This run uses the ASAP7 PDK with modified .lib files. The gates' delay, capacitance and power values were changed, so the results differ from those of the original ASAP7. The other PDK files (.lef, .gds, wire RC) are unchanged.

## src/rtl/if_fetch_buf.sv

```systemverilog
// Instruction-fetch buffer: gates PC advance, reads sync IMEM, queues {inst,pc} for decode.
// Latency issue->out_valid 2 cycles; stalls PC when queue+in-flight is full; FETCH_STAT_EN adds stat_bubbles.
module if_fetch_buf #(
    parameter int ADDR_W = 10,
    parameter int DATA_W = 32,
    parameter int DEPTH  = 2
) (
    input  logic              clk,
    input  logic              rst,
    input  logic [ADDR_W-1:0] pc,
    output logic              pc_en,
    output logic              im_en,
    output logic [ADDR_W-1:0] im_addr,
    input  logic [DATA_W-1:0] im_rdata,
    input  logic              flush,
    output logic              out_valid,
    input  logic              out_ready,
    output logic [DATA_W-1:0] out_inst,
    output logic [ADDR_W-1:0] out_pc
`ifdef FETCH_STAT_EN
    ,
    output logic [31:0]       stat_bubbles
`endif
);

    localparam int PW = (DEPTH > 1) ? $clog2(DEPTH) : 1;
    localparam int CW = $clog2(DEPTH + 1);

    logic [DATA_W-1:0] inst_q [DEPTH];
    logic [ADDR_W-1:0] pc_q   [DEPTH];
    logic [PW-1:0]     rd_ptr;
    logic [PW-1:0]     wr_ptr;
    logic [CW-1:0]     count;
    logic              busy;
    logic [ADDR_W-1:0] busy_pc;

    logic              pop;
    logic              push;
    logic              issue;
    logic [CW:0]       occ;

    function automatic logic [PW-1:0] ptr_inc(input logic [PW-1:0] p);
        return (p == PW'(DEPTH - 1)) ? '0 : p + PW'(1);
    endfunction

    // Reserving a slot for every in-flight read lets the memory run without backpressure.
    assign occ       = {1'b0, count} + {{CW{1'b0}}, busy};
    assign out_valid = (count != '0);
    assign pop       = out_valid & out_ready;
    assign push      = busy;
    assign issue     = !rst && !flush && ((occ < (CW + 1)'(DEPTH)) || pop);

    assign pc_en     = issue;
    assign im_en     = issue;
    assign im_addr   = pc;
    assign out_inst  = inst_q[rd_ptr];
    assign out_pc    = pc_q[rd_ptr];

    always_ff @(posedge clk) begin
        if (rst || flush) begin
            rd_ptr  <= '0;
            wr_ptr  <= '0;
            count   <= '0;
            busy    <= 1'b0;
            busy_pc <= '0;
        end else begin
            busy <= issue;
            if (issue) begin
                busy_pc <= pc;
            end
            if (push) begin
                wr_ptr <= ptr_inc(wr_ptr);
            end
            if (pop) begin
                rd_ptr <= ptr_inc(rd_ptr);
            end
            case ({push, pop})
                2'b10:   count <= count + CW'(1);
                2'b01:   count <= count - CW'(1);
                default: count <= count;
            endcase
        end
    end

    // Storage needs no reset; count gates visibility of every slot.
    always_ff @(posedge clk) begin
        if (!rst && !flush && push) begin
            inst_q[wr_ptr] <= im_rdata;
            pc_q[wr_ptr]   <= busy_pc;
        end
    end

`ifdef FETCH_STAT_EN
    always_ff @(posedge clk) begin
        if (rst) begin
            stat_bubbles <= '0;
        end else if (!out_valid) begin
            stat_bubbles <= stat_bubbles + 32'd1;
        end
    end
`endif

endmodule

```

## config.mk

```make
export PLATFORM = asap7
export DESIGN_NAME = if_fetch_buf
export DESIGN_NICKNAME = d
export VERILOG_FILES = /design/src/rtl/if_fetch_buf.sv
export SDC_FILE = /design/constraint.sdc
export NUM_CORES = 1
export LEC_CHECK = 0
export ABC_AREA = 1
export BC_NLDM_LIB_FILES = /design/modified/asap7sc7p5t_AO_RVT_FF_nldm_211120.lib /design/modified/asap7sc7p5t_INVBUF_RVT_FF_nldm_220122.lib /design/modified/asap7sc7p5t_OA_RVT_FF_nldm_211120.lib /design/modified/asap7sc7p5t_SIMPLE_RVT_FF_nldm_211120.lib /design/modified/asap7sc7p5t_SEQ_RVT_FF_nldm_220123.lib
export BUFFER_PORTS_ARGS = -buffer_cell BUFx2_ASAP7_75t_R
export CORE_MARGIN = 1.2
export CORE_UTILIZATION = 51
export CORNER = BC
export CTS_BUF_LIST = BUFx16f_ASAP7_75t_R
export DETAILED_ROUTE_END_ITERATION = 10
export MAX_ROUTING_LAYER = M5
export PLACE_DENSITY = 0.78
export SETUP_SLACK_MARGIN = 5.0
export SLEW_MARGIN = 20
export SYNTH_ARGS = -nofsm -noshare
export SYNTH_HDL_FRONTEND = slang
export SYNTH_SLANG_ARGS = --single-unit
export TNS_END_PERCENT = 50
```

## constraint.sdc

```tcl
# times in ps, capacitances in fF
create_clock -name clk -period 220 [get_ports clk]
set_input_delay 44 -clock clk [delete_from_list [all_inputs] [get_ports clk]]
set_output_delay 44 -clock clk [all_outputs]
set_load 5 [all_outputs]
```

## asap7_excerpts/config.mk

```make
# From asap7/config.mk (excerpt)
# The design's config.mk overrides what is set with ?=.
export DONT_USE_CELLS          = *x1p*_ASAP7* *xp*_ASAP7*
export DONT_USE_CELLS          += SDF* ICG*
export MIN_ROUTING_LAYER       ?= M2
export MIN_CLK_ROUTING_LAYER   ?= M4
export MAX_ROUTING_LAYER       ?= M7
```

## asap7_excerpts/tech.lef

```lef
# From asap7/lef/asap7_tech_1x_201209.lef (excerpt)
LAYER M2
  TYPE ROUTING ;
  DIRECTION HORIZONTAL ;
  WIDTH 0.018 ;
  PITCH 0.045 0.036 ;
END M2
LAYER M3
  TYPE ROUTING ;
  DIRECTION VERTICAL ;
  PITCH 0.036 ;
  WIDTH 0.018 ;
END M3
LAYER M4
  TYPE ROUTING ;
  DIRECTION HORIZONTAL ;
  PITCH 0.048 ;
  WIDTH 0.024 ;
END M4
LAYER M5
  TYPE ROUTING ;
  DIRECTION VERTICAL ;
  PITCH 0.048 ;
  WIDTH 0.024 ;
END M5
LAYER M6
  TYPE ROUTING ;
  DIRECTION HORIZONTAL ;
  PITCH 0.064 ;
  WIDTH 0.032 ;
END M6
LAYER M7
  TYPE ROUTING ;
  DIRECTION VERTICAL ;
  PITCH 0.064 ;
  WIDTH 0.032 ;
  TYPE ROUTING ;
  DIRECTION VERTICAL ;
END M7
# From asap7/lef/asap7sc7p5t_28_R_1x_220121a.lef (excerpt)
SITE asap7sc7p5t
  CLASS CORE ;
  SIZE 0.054 BY 0.270 ;
END asap7sc7p5t
```

## asap7_excerpts/setRC.tcl

```tcl
# From asap7/setRC.tcl (excerpt)
# kohm/um and fF/um, for estimates until the routed wires are extracted.
set_layer_rc -layer M2 -resistance 4.62311E-02 -capacitance 1.84542E-01
set_layer_rc -layer M3 -resistance 3.63251E-02 -capacitance 1.53955E-01
set_layer_rc -layer M4 -resistance 2.03083E-02 -capacitance 1.89434E-01
set_layer_rc -layer M5 -resistance 1.93005E-02 -capacitance 1.71593E-01
set_layer_rc -layer M6 -resistance 1.18619E-02 -capacitance 1.76146E-01
set_layer_rc -layer M7 -resistance 1.25311E-02 -capacitance 1.47030E-01
set_wire_rc -signal -resistance 3.23151E-02 -capacitance 1.73323E-01
set_wire_rc -clock -resistance 5.13971E-02 -capacitance 1.44549E-01
```

## asap7_excerpts/modified/cells.lib

```liberty
/* modified .lib: these are not the original PDK's values */
/* An excerpt, not the whole library; the values are the modified ones that the flow read. It holds,
   for a selection of cell families, the type with the most total area after synthesis (run 1). Some
   cells of the worst setup path after synthesis (run 1) are included. Delay tables are given for
   some arcs of that path, cut to the rows and columns near its slews and loads. Further tables are
   examples, with their first few index points only. Units and nominal conditions, the same in each
   file, are given once. Other cells, attributes and tables are omitted. */
/* /design/modified/asap7sc7p5t_AO_RVT_FF_nldm_211120.lib (modified) */
library (asap7sc7p5t_AO_RVT_FF_nldm_211120) {
  delay_model : table_lookup;
  capacitive_load_unit (1,ff);
  leakage_power_unit : "1pW";
  time_unit : "1ps";
  voltage_unit : "1V";
  nom_voltage : 0.77;
  lu_table_template (delay_template_7x7_x1) {
    variable_1 : input_net_transition;
    variable_2 : total_output_net_capacitance;
  }
  cell (AO21x1_ASAP7_75t_R) {
    area : 0.08748;
    leakage_power () {
      value : 42.6479;
    }
    pin (Y) {
      direction : output;
      function : "(A1 * A2) + (B)";
      max_capacitance : 46.08;
      timing () {
        related_pin : "A1";
        timing_sense : positive_unate;
        timing_type : combinational;
        cell_rise (delay_template_7x7_x1) {
          index_1 ("5, 10, 20");
          index_2 ("0.72, 1.44, 2.88");
          values ( \
            "20.3041, 24.0497, 30.7588", \
            "21.7498, 25.5016, 32.2017", \
            "24.1435, 27.9639, 34.7353" \
          );
        }
      }
    }
    pin (A1) {
      direction : input;
      capacitance : 0.77501;
    }
    pin (A2) {
      direction : input;
      capacitance : 0.792716;
    }
    pin (B) {
      direction : input;
      capacitance : 0.793079;
    }
  }
}
/* /design/modified/asap7sc7p5t_INVBUF_RVT_FF_nldm_220122.lib (modified) */
library (asap7sc7p5t_INVBUF_RVT_FF_nldm_211120) {
  lu_table_template (delay_template_7x7_x1) {
    variable_1 : input_net_transition;
    variable_2 : total_output_net_capacitance;
  }
  power_lut_template (power_template_7x7_x1) {
    variable_1 : input_transition_time;
    variable_2 : total_output_net_capacitance;
  }
  cell (BUFx2_ASAP7_75t_R) {
    area : 0.0729;
    leakage_power () {
      value : 50.4476;
    }
    pin (Y) {
      direction : output;
      function : "A";
      max_capacitance : 92.16;
      timing () {
        related_pin : "A";
        timing_sense : positive_unate;
        timing_type : combinational;
        cell_rise (delay_template_7x7_x1) {
          index_1 ("10, 20, 40");
          index_2 ("2.88, 5.76, 11.52, 23.04");
          values ( \
            "18.5169, 23.0719, 31.684, 48.6122", \
            "21.5342, 26.0777, 34.6885, 51.6288", \
            "25.7342, 30.2927, 38.9856, 55.9333" \
          );
        }
      }
    }
    pin (A) {
      direction : input;
      capacitance : 0.727073;
    }
  }
  cell (INVx1_ASAP7_75t_R) {
    area : 0.04374;
    leakage_power () {
      value : 25.1145;
    }
    pin (Y) {
      direction : output;
      function : "!A";
      max_capacitance : 46.08;
      timing () {
        related_pin : "A";
        timing_sense : negative_unate;
        timing_type : combinational;
        cell_rise (delay_template_7x7_x1) {
          index_1 ("5, 10");
          index_2 ("0.72, 1.44");
          values ( \
            "7.00136, 9.66353", \
            "8.99378, 11.9305" \
          );
        }
      }
      internal_power () {
        related_pin : "A";
        rise_power (power_template_7x7_x1) {
          index_1 ("5, 10, 20");
          index_2 ("0.72, 1.44");
          values ( \
            "0.134258, 0.138273", \
            "0.129267, 0.131684", \
            "0.131011, 0.131955" \
          );
        }
      }
    }
    pin (A) {
      direction : input;
      capacitance : 0.950365;
    }
  }
}
/* /design/modified/asap7sc7p5t_OA_RVT_FF_nldm_211120.lib (modified) */
library (asap7sc7p5t_OA_RVT_FF_nldm_211120) {
  lu_table_template (delay_template_7x7_x1) {
    variable_1 : input_net_transition;
    variable_2 : total_output_net_capacitance;
  }
  power_lut_template (power_template_7x7_x1) {
    variable_1 : input_transition_time;
    variable_2 : total_output_net_capacitance;
  }
  cell (OA21x2_ASAP7_75t_R) {
    area : 0.10206;
    pin (Y) {
      direction : output;
      function : "(A1 * B) + (A2 * B)";
      max_capacitance : 92.16;
      timing () {
        related_pin : "A1";
        timing_sense : positive_unate;
        timing_type : combinational;
        cell_rise (delay_template_7x7_x1) {
          index_1 ("20, 40, 80");
          index_2 ("2.88, 5.76");
          values ( \
            "26.6787, 31.8248", \
            "31.6426, 36.8501", \
            "38.1735, 43.3359" \
          );
        }
      }
      timing () {
        related_pin : "A2";
        timing_sense : positive_unate;
        timing_type : combinational;
        cell_rise (delay_template_7x7_x1) {
          index_1 ("20, 40");
          index_2 ("2.88, 5.76");
          values ( \
            "25.7844, 30.9388", \
            "30.2636, 35.4986" \
          );
        }
      }
    }
    pin (A1) {
      direction : input;
      capacitance : 0.816231;
    }
    pin (A2) {
      direction : input;
      capacitance : 0.856007;
    }
    pin (B) {
      direction : input;
      capacitance : 0.839944;
    }
  }
  cell (OAI21x1_ASAP7_75t_R) {
    area : 0.11664;
    leakage_power () {
      value : 38.4613;
    }
    pin (Y) {
      direction : output;
      function : "(!A1 * !A2) + (!B)";
      max_capacitance : 46.08;
      internal_power () {
        related_pin : "B";
        when : "(!A1 * A2)";
        rise_power (power_template_7x7_x1) {
          index_1 ("5, 10");
          index_2 ("0.72, 1.44, 2.88");
          values ( \
            "0.313832, 0.3199, 0.32834", \
            "0.306561, 0.310223, 0.31796" \
          );
        }
      }
    }
    pin (A1) {
      direction : input;
      capacitance : 1.63576;
    }
    pin (A2) {
      direction : input;
      capacitance : 1.42417;
    }
    pin (B) {
      direction : input;
      capacitance : 1.82013;
    }
  }
}
/* /design/modified/asap7sc7p5t_SIMPLE_RVT_FF_nldm_211120.lib (modified) */
library (asap7sc7p5t_SIMPLE_RVT_FF_nldm_250407) {
  lu_table_template (delay_template_7x7) {
    variable_1 : input_net_transition;
    variable_2 : total_output_net_capacitance;
  }
  cell (AND3x1_ASAP7_75t_R) {
    area : 0.08748;
    cell_leakage_power : 54.81;
    leakage_power () {
      value : 54.81;
    }
    pin (Y) {
      direction : output;
      function : "(A * B * C)";
      max_capacitance : 46.08;
      timing () {
        related_pin : "A";
        timing_sense : positive_unate;
        timing_type : combinational;
        cell_rise (delay_template_7x7) {
          index_1 ("5, 10, 20");
          index_2 ("0.72, 1.44, 2.88");
          values ( \
            "17.7982, 20.6908, 25.6302", \
            "19.2171, 22.0937, 27.0254", \
            "22.0297, 24.9214, 29.8687" \
          );
        }
      }
    }
    pin (A) {
      direction : input;
      capacitance : 0.640256;
    }
    pin (B) {
      direction : input;
      capacitance : 0.600198;
    }
    pin (C) {
      direction : input;
      capacitance : 0.632509;
    }
  }
  cell (NAND3x1_ASAP7_75t_R) {
    area : 0.16038;
    cell_leakage_power : 69.8643;
    leakage_power () {
      value : 69.8643;
    }
    pin (Y) {
      direction : output;
      function : "(!A) + (!B) + (!C)";
      max_capacitance : 46.08;
      timing () {
        related_pin : "A";
        timing_sense : negative_unate;
        timing_type : combinational;
        cell_rise (delay_template_7x7) {
          index_1 ("5, 10");
          index_2 ("0.72, 1.44");
          values ( \
            "8.27035, 10.7726", \
            "10.1256, 12.5678" \
          );
        }
      }
    }
    pin (A) {
      direction : input;
      capacitance : 2.00316;
    }
    pin (B) {
      direction : input;
      capacitance : 1.94856;
    }
    pin (C) {
      direction : input;
      capacitance : 1.88011;
    }
  }
  cell (NOR2x1_ASAP7_75t_R) {
    area : 0.08748;
    cell_leakage_power : 24.3126;
    leakage_power () {
      value : 24.3126;
    }
    pin (Y) {
      direction : output;
      function : "(!A * !B)";
      max_capacitance : 46.08;
      timing () {
        related_pin : "A";
        timing_sense : negative_unate;
        timing_type : combinational;
        cell_rise (delay_template_7x7) {
          index_1 ("5, 10, 20");
          index_2 ("0.72, 1.44, 2.88");
          values ( \
            "12.2187, 15.6206, 22.2742", \
            "14.4134, 17.9239, 24.6108", \
            "17.241, 21.4264, 28.8566" \
          );
        }
      }
    }
    pin (A) {
      direction : input;
      capacitance : 1.39448;
    }
    pin (B) {
      direction : input;
      capacitance : 1.41336;
    }
  }
  cell (OR2x2_ASAP7_75t_R) {
    area : 0.08748;
    cell_leakage_power : 66.2154;
    leakage_power () {
      value : 66.2154;
    }
    pin (Y) {
      direction : output;
      function : "(A) + (B)";
      max_capacitance : 92.16;
      timing () {
        related_pin : "A";
        timing_sense : positive_unate;
        timing_type : combinational;
        cell_rise (delay_template_7x7) {
          index_1 ("5, 10, 20");
          index_2 ("1.44, 2.88, 5.76");
          values ( \
            "21.7112, 25.2913, 31.6025", \
            "24.0835, 27.6543, 33.9772", \
            "28.5546, 32.1252, 38.4314" \
          );
        }
      }
    }
    pin (A) {
      direction : input;
      capacitance : 0.688943;
    }
    pin (B) {
      direction : input;
      capacitance : 0.68645;
    }
  }
  cell (XOR2x2_ASAP7_75t_R) {
    area : 0.16038;
    cell_leakage_power : 85.1688;
    leakage_power () {
      value : 85.1688;
    }
    pin (Y) {
      direction : output;
      function : "(A * !B) + (!A * B)";
      max_capacitance : 92.16;
      timing () {
        related_pin : "A";
        timing_sense : non_unate;
        timing_type : combinational;
        cell_rise (delay_template_7x7) {
          index_1 ("5, 10, 20");
          index_2 ("1.44, 2.88, 5.76");
          values ( \
            "30.9816, 34.449, 40.3515", \
            "32.9496, 36.4225, 42.3238", \
            "36.3722, 39.848, 45.753" \
          );
        }
      }
    }
    pin (A) {
      direction : input;
      capacitance : 1.27466;
    }
    pin (B) {
      direction : input;
      capacitance : 1.38463;
    }
  }
}
/* /design/modified/asap7sc7p5t_SEQ_RVT_FF_nldm_220123.lib (modified) */
library (asap7sc7p5t_SEQ_RVT_FF_nldm_220123) {
  lu_table_template (delay_template_7x7) {
    variable_1 : input_net_transition;
    variable_2 : total_output_net_capacitance;
  }
  power_lut_template (passive_power_template_7x1) {
    variable_1 : input_transition_time;
  }
  cell (DFFHQNx1_ASAP7_75t_R) {
    area : 0.2916;
    leakage_power () {
      value : 93.4328;
    }
    pin (QN) {
      direction : output;
      function : "IQN";
      max_capacitance : 46.08;
      timing () {
        related_pin : "CLK";
        timing_sense : non_unate;
        timing_type : rising_edge;
        cell_rise (delay_template_7x7) {
          index_1 ("5, 10");
          index_2 ("0.72, 1.44");
          values ( \
            "40.8434, 44.8743", \
            "42.7466, 46.7294" \
          );
        }
      }
    }
    pin (CLK) {
      direction : input;
      capacitance : 0.553331;
      internal_power () {
        when : "(!D * !QN)";
        fall_power (passive_power_template_7x1) {
          index_1 ("5, 10, 20");
          values ( \
            "0.423364, 0.419947, 0.416905" \
          );
        }
      }
    }
    pin (D) {
      direction : input;
      capacitance : 0.658631;
    }
    ff (IQN,IQNN) {
      clocked_on : "CLK";
      next_state : "!D";
    }
  }
}
```

(results with the modified .lib)
**The excerpt's cells in the synthesized netlist (run 1)**

Cells by type:

| cell | number | total area (um^2) |
|---|---|---|
| DFFHQNx1 | 100 | 29.160 |
| OAI21x1 | 180 | 20.995 |
| INVx1 | 133 | 5.817 |
| AO21x1 | 42 | 3.674 |
| NOR2x1 | 42 | 3.674 |
| BUFx2 | 42 | 3.062 |
| NAND3x1 | 11 | 1.764 |
| AND3x1 | 13 | 1.137 |
| XOR2x2 | 2 | 0.321 |
| OA21x2 | 3 | 0.306 |
| OR2x2 | 2 | 0.175 |
| types not in the excerpt (10) | 30 | 3.937 |
| total | 600 | 74.023 |

**Worst setup path after synthesis (run 1), arc by arc**

No wires, ideal clock.

- Path type: reg-to-output
- Clock arrival at the launching flip-flop: 0.0 ps

Arcs:

| cell | arc | edge in and out | input slew (ps) | load (fF) | arc delay (ps) |
|---|---|---|---|---|---|
| DFFHQNx1 | CLK->QN | rise->rise | 0.0 | 0.73 | 39.0 |
| BUFx2 | A->Y | rise->rise | 15.3 | 8.95 | 29.4 |
| OA21x2 | A2->Y | rise->rise | 32.6 | 3.57 | 29.9 |
| BUFx2 | A->Y | rise->rise | 18.3 | 12.99 | 36.4 |
| OA21x2 | A1->Y | rise->rise | 45.8 | 5.73 | 37.7 |
| BUFx2 | A->Y | rise->rise | 25.7 | 5.00 | 26.1 |

- Arrival: 198.5 ps
- Required time: 176.0 ps
- Path slack: -22.5 ps

(results with the modified .lib)
==> results.md, run 1 <==
* Outcome: finished with violations
* Failing checks: negative setup slack
* Post-Synthesis Cells at 600
* Clk slew on worst S/H paths at 12 ps
* GR M3 Demand/Resource at between 10% and 20%
* VDD IR max at about 5.8 mV
* WL M4 at 129 um
* Area share of the largest cell type after synthesis at 39.39%
* Crit path time final at ~280 ps
* GRT overflow at 0
* Hold Path Class: input port to flop
* Cts bufs inserted at 9
* Port bufs at 100
* Worst Path Required at between 150 and 200 ps
* DR pass1 iterations at 3
* GR Util M4 at roughly 2.6%
* DRC at 0
* Critical Path Sink Type: output pin
* P_int at 0.8750 mW
* Post-DP HPWL at about 920 um
* Main synth FF type: DFFHQNx1
* MaxCap Viol Count at 0
* Core area at between 100 and 150 um2
* Worst-skew pair later-pin latency at 45 ps
* GR peak layer: M2
* Detail Route Antenna Nets at 0
* Arr. time, crit path at 234 ps
* Tcrit/Tclk final at 126.5%
* Starting DRC count in detailed routing at 57
* Top cells by area, synth: DFFHQNx1 (39%), OAI21x1 (28%), INVx1 (7.9%)
* Max Clock Skew at about 4.4 ps
* Post-DR wirelength/cell at 1.727 um
* M2 usage at 17.52%
* FF-to-FF path depth at 6
* Syn_area_per_cell at ~0.12 um2
* Worst setup SP type: flop
* Clock power frac at a little over 30%
* Worst-margin pin slew at 81.58 ps
* Cts hold-fix bufs at 0
* Share of layout cells above drive strength 1 at 29.76%
* Area of the multi-input gates at 35.18 um2
* Dpl ws at -10.64 ps
* Yosys top cell by area: DFFHQNx1
* Routed vias/inst at 6.360
* CTS H-Tree Depth at 3
* Worst path cell trace: BUFx6f -> BUFx6f -> BUFx10 -> AO21x1 -> BUFx3
* Global-route wire length before repair at 2.227 mm
* Commonest cells post-synth: OAI21x1 (180), INVx1 (133), DFFHQNx1 (100)
* Max-slew violations at 0
* CTS tree: done
* Combinational share of power at 35.0%
* Count of cell types in the netlist at 21
* Io pins at 101
* Gr usage total at 10.52%
* Critical path's largest stage delay at ~62 ps
* Setup repair after global routing missed its margin: true
* Syn_nets at 646
* Fillcell total at around 700
* Placed cell count at 757
* Clk root buf: BUFx16f
* Synthesis Warnings at 1
* Syn Std Cell Area at 74.02 um2
* M2 wire length at 505 um
* # rows at 44
* Post-layout util at between 60 and 70%
* Pin count of the biggest net entering global routing at 52
* Routed via count at between 5000 and 6000
* Most frequent CP cell: BUFx6f
* Final cell count without fillers at between 700 and 800
* Setup violations, final at 44
* Die H at 14.45 um
* Die width at 14.45 um
* Final GP Congestion at 0.5646
* Die area at 208.7 um2
* Sequential area share after synthesis at roughly two fifths
* Hold path start: im_rdata[6]
* Ys async rst share at 0%
* Final net count at 740
* N_diodes at 0
* Sw frac at a little under half
* Layout area overhead at 21.84%
* Vias in the first global route at around 5000
* Hold path cells at 3
* Seq cells post-synth at 100
* Setup WS post-layout at -58.31 ps
* DP Area at 82.32 um2
* Most instantiated library cell after synthesis: OAI21x1
* Hold Fails Final Rpt at 0
* Final wirelength at 1.359 mm
* Clk buf depth at 2
* Fmax at 3.593 GHz
* Seq pwr share at 33.9%
* Sequential cell area at between 20 and 30 um2
* M3 wire len at approximately 680 um
* P per Cell Area at 18200 mW/mm2
* Design area at about 90 um2
* Slowest CP cell: DFFHQNx3
* Net switching power at about 0.77 mW
* Worst r2r src: busy
* LEAKAGE at 32.35 nW
* CTS Sinks at 100
* Max-Slew Margin vs Limit at 74.51%
* Initial Utilization at 51.98%
* Crit path kind: flop to output pin
* Worst Path Max Fanout at 13
[critical path: cells and delay by family (launching register included)]
| family | cells | cell delay (ps) |
|---|---|---|
| buffers and inverters | 4 | 90 |
| flip-flops | 1 | 62 |
| AO/OA/AOI/OAI | 1 | 31 |
[registers in the layout, indices dropped and copies added (netlist names), named ones only]
name     cells
inst_q      64
pc_q        20
busy_pc     10
count        2
busy         1
rd_ptr       1
wr_ptr       1
[metrics by stage]
stage | TNS (ps) | hold WS [ps] | power [mW]
after floorplan | 0 | 53.81 | 1.023
after global placement | -279.6 | 54.84 | 1.107
after detailed placement | -310.8 | 55.48 | 1.115
after CTS | -2159 | 20.52 | 1.640
after global routing | -2552 | 20.45 | 1.699
final | -2308 | 20.16 | 1.641
[timing repair]
action                                 4_1_cts  5_1_grt
endpoints found under the hold margin        0        0
setup buffers                                3        5
setup endpoints to repair                   53       86
gates cloned                                 5        1
resized for setup                           53       29
pin swaps                                    3        5
[final timing paths]
kind	end	slack [ps]
max reg2reg	pc_q[0][2]	2
min reg2reg	pc_q[0][4]	53
min	inst_q[1][6]	20
max	out_inst[16]	-58
[power by group through the flow]
stage	Sequential, mW	Clock (mW)	Combinational [mW]
after floorplan	0.555	0	0.468
after global placement	0.559	0	0.547
after detailed placement	0.561	0	0.555
after CTS	0.552	0.515	0.573
after global routing	0.562	0.534	0.602
final	0.557	0.511	0.574
[cell usage in the layout (no fill, tap or decap), types with 3 or more instances in the layout]
| cell type | Yosys | layout |
|---|---|---|
| DFFHQNx2 | 0 | 3 |
| NAND2x2 | 2 | 3 |
| OA21x2 | 3 | 3 |
| NOR2x2 | 0 | 19 |
| AO21x2 | 0 | 18 |
| DFFHQNx1 | 100 | 96 |
| OAI21x1 | 180 | 180 |
| BUFx10 | 0 | 4 |
| NOR2x1 | 42 | 23 |
| INVx2 | 0 | 5 |
| AO21x1 | 42 | 24 |
| AND2x2 | 3 | 3 |
| NAND3x1 | 11 | 11 |
| BUFx4f | 1 | 4 |
| INVx1 | 133 | 135 |
| BUFx3 | 2 | 58 |
| BUFx16f | 0 | 12 |
| BUFx2 | 42 | 56 |
| AND3x1 | 13 | 13 |
| BUFx6f | 6 | 9 |
| NAND2x1 | 9 | 8 |
[per-layer routing]
metal  up-vias  part of all wire, %
M4          55                  9.5
M2        2644                   37
M6           0                    0
M1        2052                    -
M3         254                   50
M7           -                    0
M5           0                  3.3
[cell type report]
class | count | area share, %
inverter | 134 | 6.612
clock inverter | 7 | 0.3718
timing repair buffer | 138 | 15.55
sequential | 100 | 32.41
multi-input combinational | 311 | 39.01
clock buffer | 9 | 3.201
tap | 88 | 2.845
[cell families (layout without fill, tap and decap cells)]
kind of cell,after synthesis,in the layout,share of synthesized area [%]
AO/OA/AOI/OAI,226,226,33.90
XOR/XNOR,3,3,0.6500
buffers and inverters,189,288,15.13
flip-flops,100,100,39.39
AND/OR/NAND/NOR,82,82,10.93
Note: power is estimated with default switching activity, not from simulation.
==> run 2: changes to the inputs <==
ABC_AREA = default   (was 1)
CORE_UTILIZATION = 50   (was 51)
PLACE_DENSITY = 0.77   (was 0.78)
(results with the modified .lib)
==> results.md, run 2 <==
* Min-Delay Endpoint: busy_pc[0]
* Worst-skew pair later-pin latency at 46 ps (about the same)
* Synthesis Warnings at 1 (unchanged)
* Total buffers and inverters traversed by the critical path at 3 (-1)
* Combinational family with the most area after synthesis: compound AO/OA/AOI/OAI gates
* Area of the multi-input gates at 29.19 um2 (-17%)
* Cts bufs inserted at 9 (unchanged)
* Sequential cell area at 29.19 um2 (-0.15%)
* Failing checks: negative setup slack
* Max-slew violations at 0 (unchanged)
* CTS H-Tree Depth at 3 (unchanged)
* Worst path cell trace: BUFx12f -> BUFx12f -> NAND2x1 -> OA21x2 -> BUFx6f
* Die H at 13.82 um (-4.3%)
* Post-Synthesis Cells at 530 (-12%)
* Hold Fails Final Rpt at 0 (unchanged)
* Tcrit/Tclk final at 118.5% (-8.0 points)
* Final net count at 670 (-9.5%)
* Yosys top cell by area: DFFHQNx1
* Most instantiated library cell after synthesis: DFFHQNx1
* Initial Utilization at 51.97% (about the same)
* Outcome: finished with violations
* Most frequent cells in the layout: DFFHQNx1 (99), INVx1 (88), OA21x2 (58), BUFx2 (55), BUFx6f (48)
* GRT overflow at 0 (unchanged)
* Worst-margin pin slew at 78.95 ps (-2.631 ps)
* Global-route wire length before repair at 2.044 mm (-8.2%)
* Most common cell after layout, fill and taps aside: DFFHQNx1
* M2 wire length at 534 um (+5.7%)
* Fmax at 3.837 GHz (+6.8%)
* Commonest cells post-synth: DFFHQNx1 (100), INVx1 (85), OA21x2 (58)
* Crit path kind: flop to output pin
* Vias in the first global route at 4317 (-14%)
* Area share of the largest cell type after synthesis at 44.69% (+5.3 points)
* Seq cells post-synth at 100 (unchanged)
* Die width at 13.82 um (-4.3%)
* WL M4 at 103 um (-20%)
* Most frequent CP cell: BUFx12f
* Worst setup SP type: flop
* Sequential area share after synthesis at 44.69% (+5.3 points)
* Simple logic cell fraction of the synthesized area at 20.47% (+9.5 points)
* Arr. time, crit path at 217 ps (-18 ps)
* Syn_nets at 576 (-11%)
* CTS tree: done
* Share of layout cells above drive strength 1 at 48.17% (+18 points)
* Final wirelength at 1.290 mm (-5.1%)
* Layout area overhead at 26.43%
* Final GP Congestion at 0.5756 (+1.9%)
* Hold path cells at 2 (-1)
* Port bufs at 100 (unchanged)
* Number of cells on the critical path at 5 (unchanged)
* Die area at 191.1 um2 (-8.5%)
* Worst Path Max Fanout at 8 (-5)
* Post-DP HPWL at 876.1 um (-5.2%)
* Syn_area_per_cell at 0.1231 um2 (-0.22%)
* Worst r2r src: busy
* Clk root buf: BUFx16f
* Syn Std Cell Area at 65.25 um2 (-12%)
* Critical Path Sink Type: output pin
* Routed via count at 4571 (-8.7%)
* Clk slew on worst S/H paths at 12 ps (about the same)
* FF-to-FF path depth at 6 (unchanged)
* Core area at 125.5 um2 (-12%)
* Design area at 82.49 um2 (-8.5%)
* Post-synthesis adder-cell area fraction at 0% (unchanged)
* Biggest regs: inst_q x64, pc_q x20, busy_pc x10
* R2R Path End: inst_q[0][13]
* DRC at 0 (unchanged)
* Ys async rst share at 0% (unchanged)
* Slowest CP cell: DFFHQNx3
* Critical path's largest stage delay at 68 ps (+6 ps)
* Starting DRC count in detailed routing at 85 (+49%)
* M3 wire len at 595 um (-12%)
* Dpl ws at 1.693 ps (+12.33 ps)
* Top delay family on crit path: flip-flops
* Hold Path Class: input port to flop
* Max Clock Skew at 4.153 ps (-0.2160 ps)
* Compound-Gate Fraction of Synth Area at 22.61% (-11 points)
* Setup violations, final at 44 (unchanged)
* Post-synthesis xor/xnor area fraction at 0.4916% (-0.16 points)
* Pin count of the biggest net entering global routing at 46 (-12%)
* Crit path time final at 260.6 ps (-17.70 ps)
* Top cells by area, synth: DFFHQNx1 (45%), OA21x2 (9.1%), AND3x1 (5.9%)
* Main synth FF type: DFFHQNx1
* DR pass1 iterations at 3 (unchanged)
* Setup repair after global routing missed its margin: true
* LEAKAGE at 36.41 nW (+13%)
* N_diodes at 0 (unchanged)
* VDD IR max at 6.265 mV (+7.2%)
* Setup WS post-layout at -40.61 ps (+17.70 ps)
* Detail Route Antenna Nets at 0 (unchanged)
* Hold path start: pc[0]
* Post-DR wirelength/cell at 1.814 um (+5.1%)
* Count of cell types in the netlist at 23 (+9.5%)
* CTS Sinks at 100 (unchanged)
* DP Area at 73.99 um2 (-10%)
* Worst Path Required at 176 ps (about the same)
* # rows at 41 (-6.8%)
* Clk buf depth at 2 (unchanged)
* Number of flip-flops under the largest register name at 64 (unchanged)
* Gr usage total at 10.78% (+0.27 points)
* Fillcell total at 618 (-10%)
* Max-Slew Margin vs Limit at 75.33% (+0.82 points)
* Largest reg by FF count: inst_q
* MaxCap Viol Count at 0 (unchanged)
* Routed vias/inst at 6.429 (+1.1%)
* Cts hold-fix bufs at 0 (unchanged)
* Io pins at 101 (unchanged)
* R2R Setup Slk at 9 ps (+7 ps)
* P per Cell Area at 20350 mW/mm2 (+12%)
run 2: cell types whose count changed after synthesis, sizes merged, moves of 31 or more:
cell,change
OAI21,-179
NOR2,-40
OA21,+55
INV,-49
AND2,+31
NAND2,+34
AND3,+31
run 2: area by class of cell:
| cell class | count | area share, % |
|---|---|---|
| timing repair buffer | 131 | 17.87 |
| sequential | 100 | 35.38 |
| clock buffer | 9 | 3.499 |
| multi-input combinational | 297 | 35.38 |
| clock inverter | 7 | 0.4595 |
| inverter | 85 | 4.507 |
| tap | 82 | 2.899 |
run 2: through the flow:
| step | cells | power, mW | utilization, % | hold WS [ps] | TNS, ps |
|---|---|---|---|---|---|
| 6_report | 711 | 1.678 | 65.71 | 22.65 | -1619 |
| 5_1_grt | 711 | 1.732 | 65.71 | 19.70 | -1883 |
| 4_1_cts | 711 | 1.681 | 65.38 | 20.53 | -1594 |
| 3_5_place_dp | 686 | 1.096 | 58.94 | 54.48 | 0 |
| 3_3_place_gp | 686 | 1.090 | 58.94 | 53.97 | 0 |
| 2_1_floorplan | 530 | 0.9935 | - | 52.95 | 0 |
run 2: kinds of logic after synthesis:
kind of cell / count (synthesis)
simple gates: 149
compound gates: 146
buf+inv: 133
flops: 100
xor+xnor: 2
run 2: worst max path at each step:
stage / start / endpoint / slack [ps]
after detailed placement: rst / inst_q[1][18] / 2
after CTS: flop / out_pc[9] / -39
after global routing: flop / out_inst[23] / -46
after floorplan: flop / out_inst[0] / 0.9
final: flop / out_inst[13] / -41
after global placement: rst / inst_q[1][18] / 4
run 2: timing repair:
item,CTS,global route
gates resized for setup,105,8
pin swaps,0,31
setup endpoints to repair,45,82
setup buffers,2,0
gates cloned,7,0
run 2: worst reg2reg max path, stage by stage, from the launching register on:
cell and delay (ps):
DFFHQNx1 49, BUFx3 23, NOR3x2 20, BUFx6f 26, NAND2x2 18, BUFx6f 27
AO21x1 34
run 2: routing by layer:
layer / part of all wire (%) / track usage [%] / vias to the layer above
M7: 0 / - / -
M6: 0 / - / 0
M5: 4.3 / 3.130 / 0
M4: 8.0 / 2.401 / 64
M3: 46 / 15.46 / 252
M2: 41 / 19.55 / 2391
M1: - / - / 1864
run 2: power by group:
part	internal (mW)	leakage (nW)	switching [mW]	total [mW]
sequential	0.494	9.96	0.0872	0.581
clock	0.223	1.85	0.293	0.516
combinational	0.267	24.6	0.314	0.581
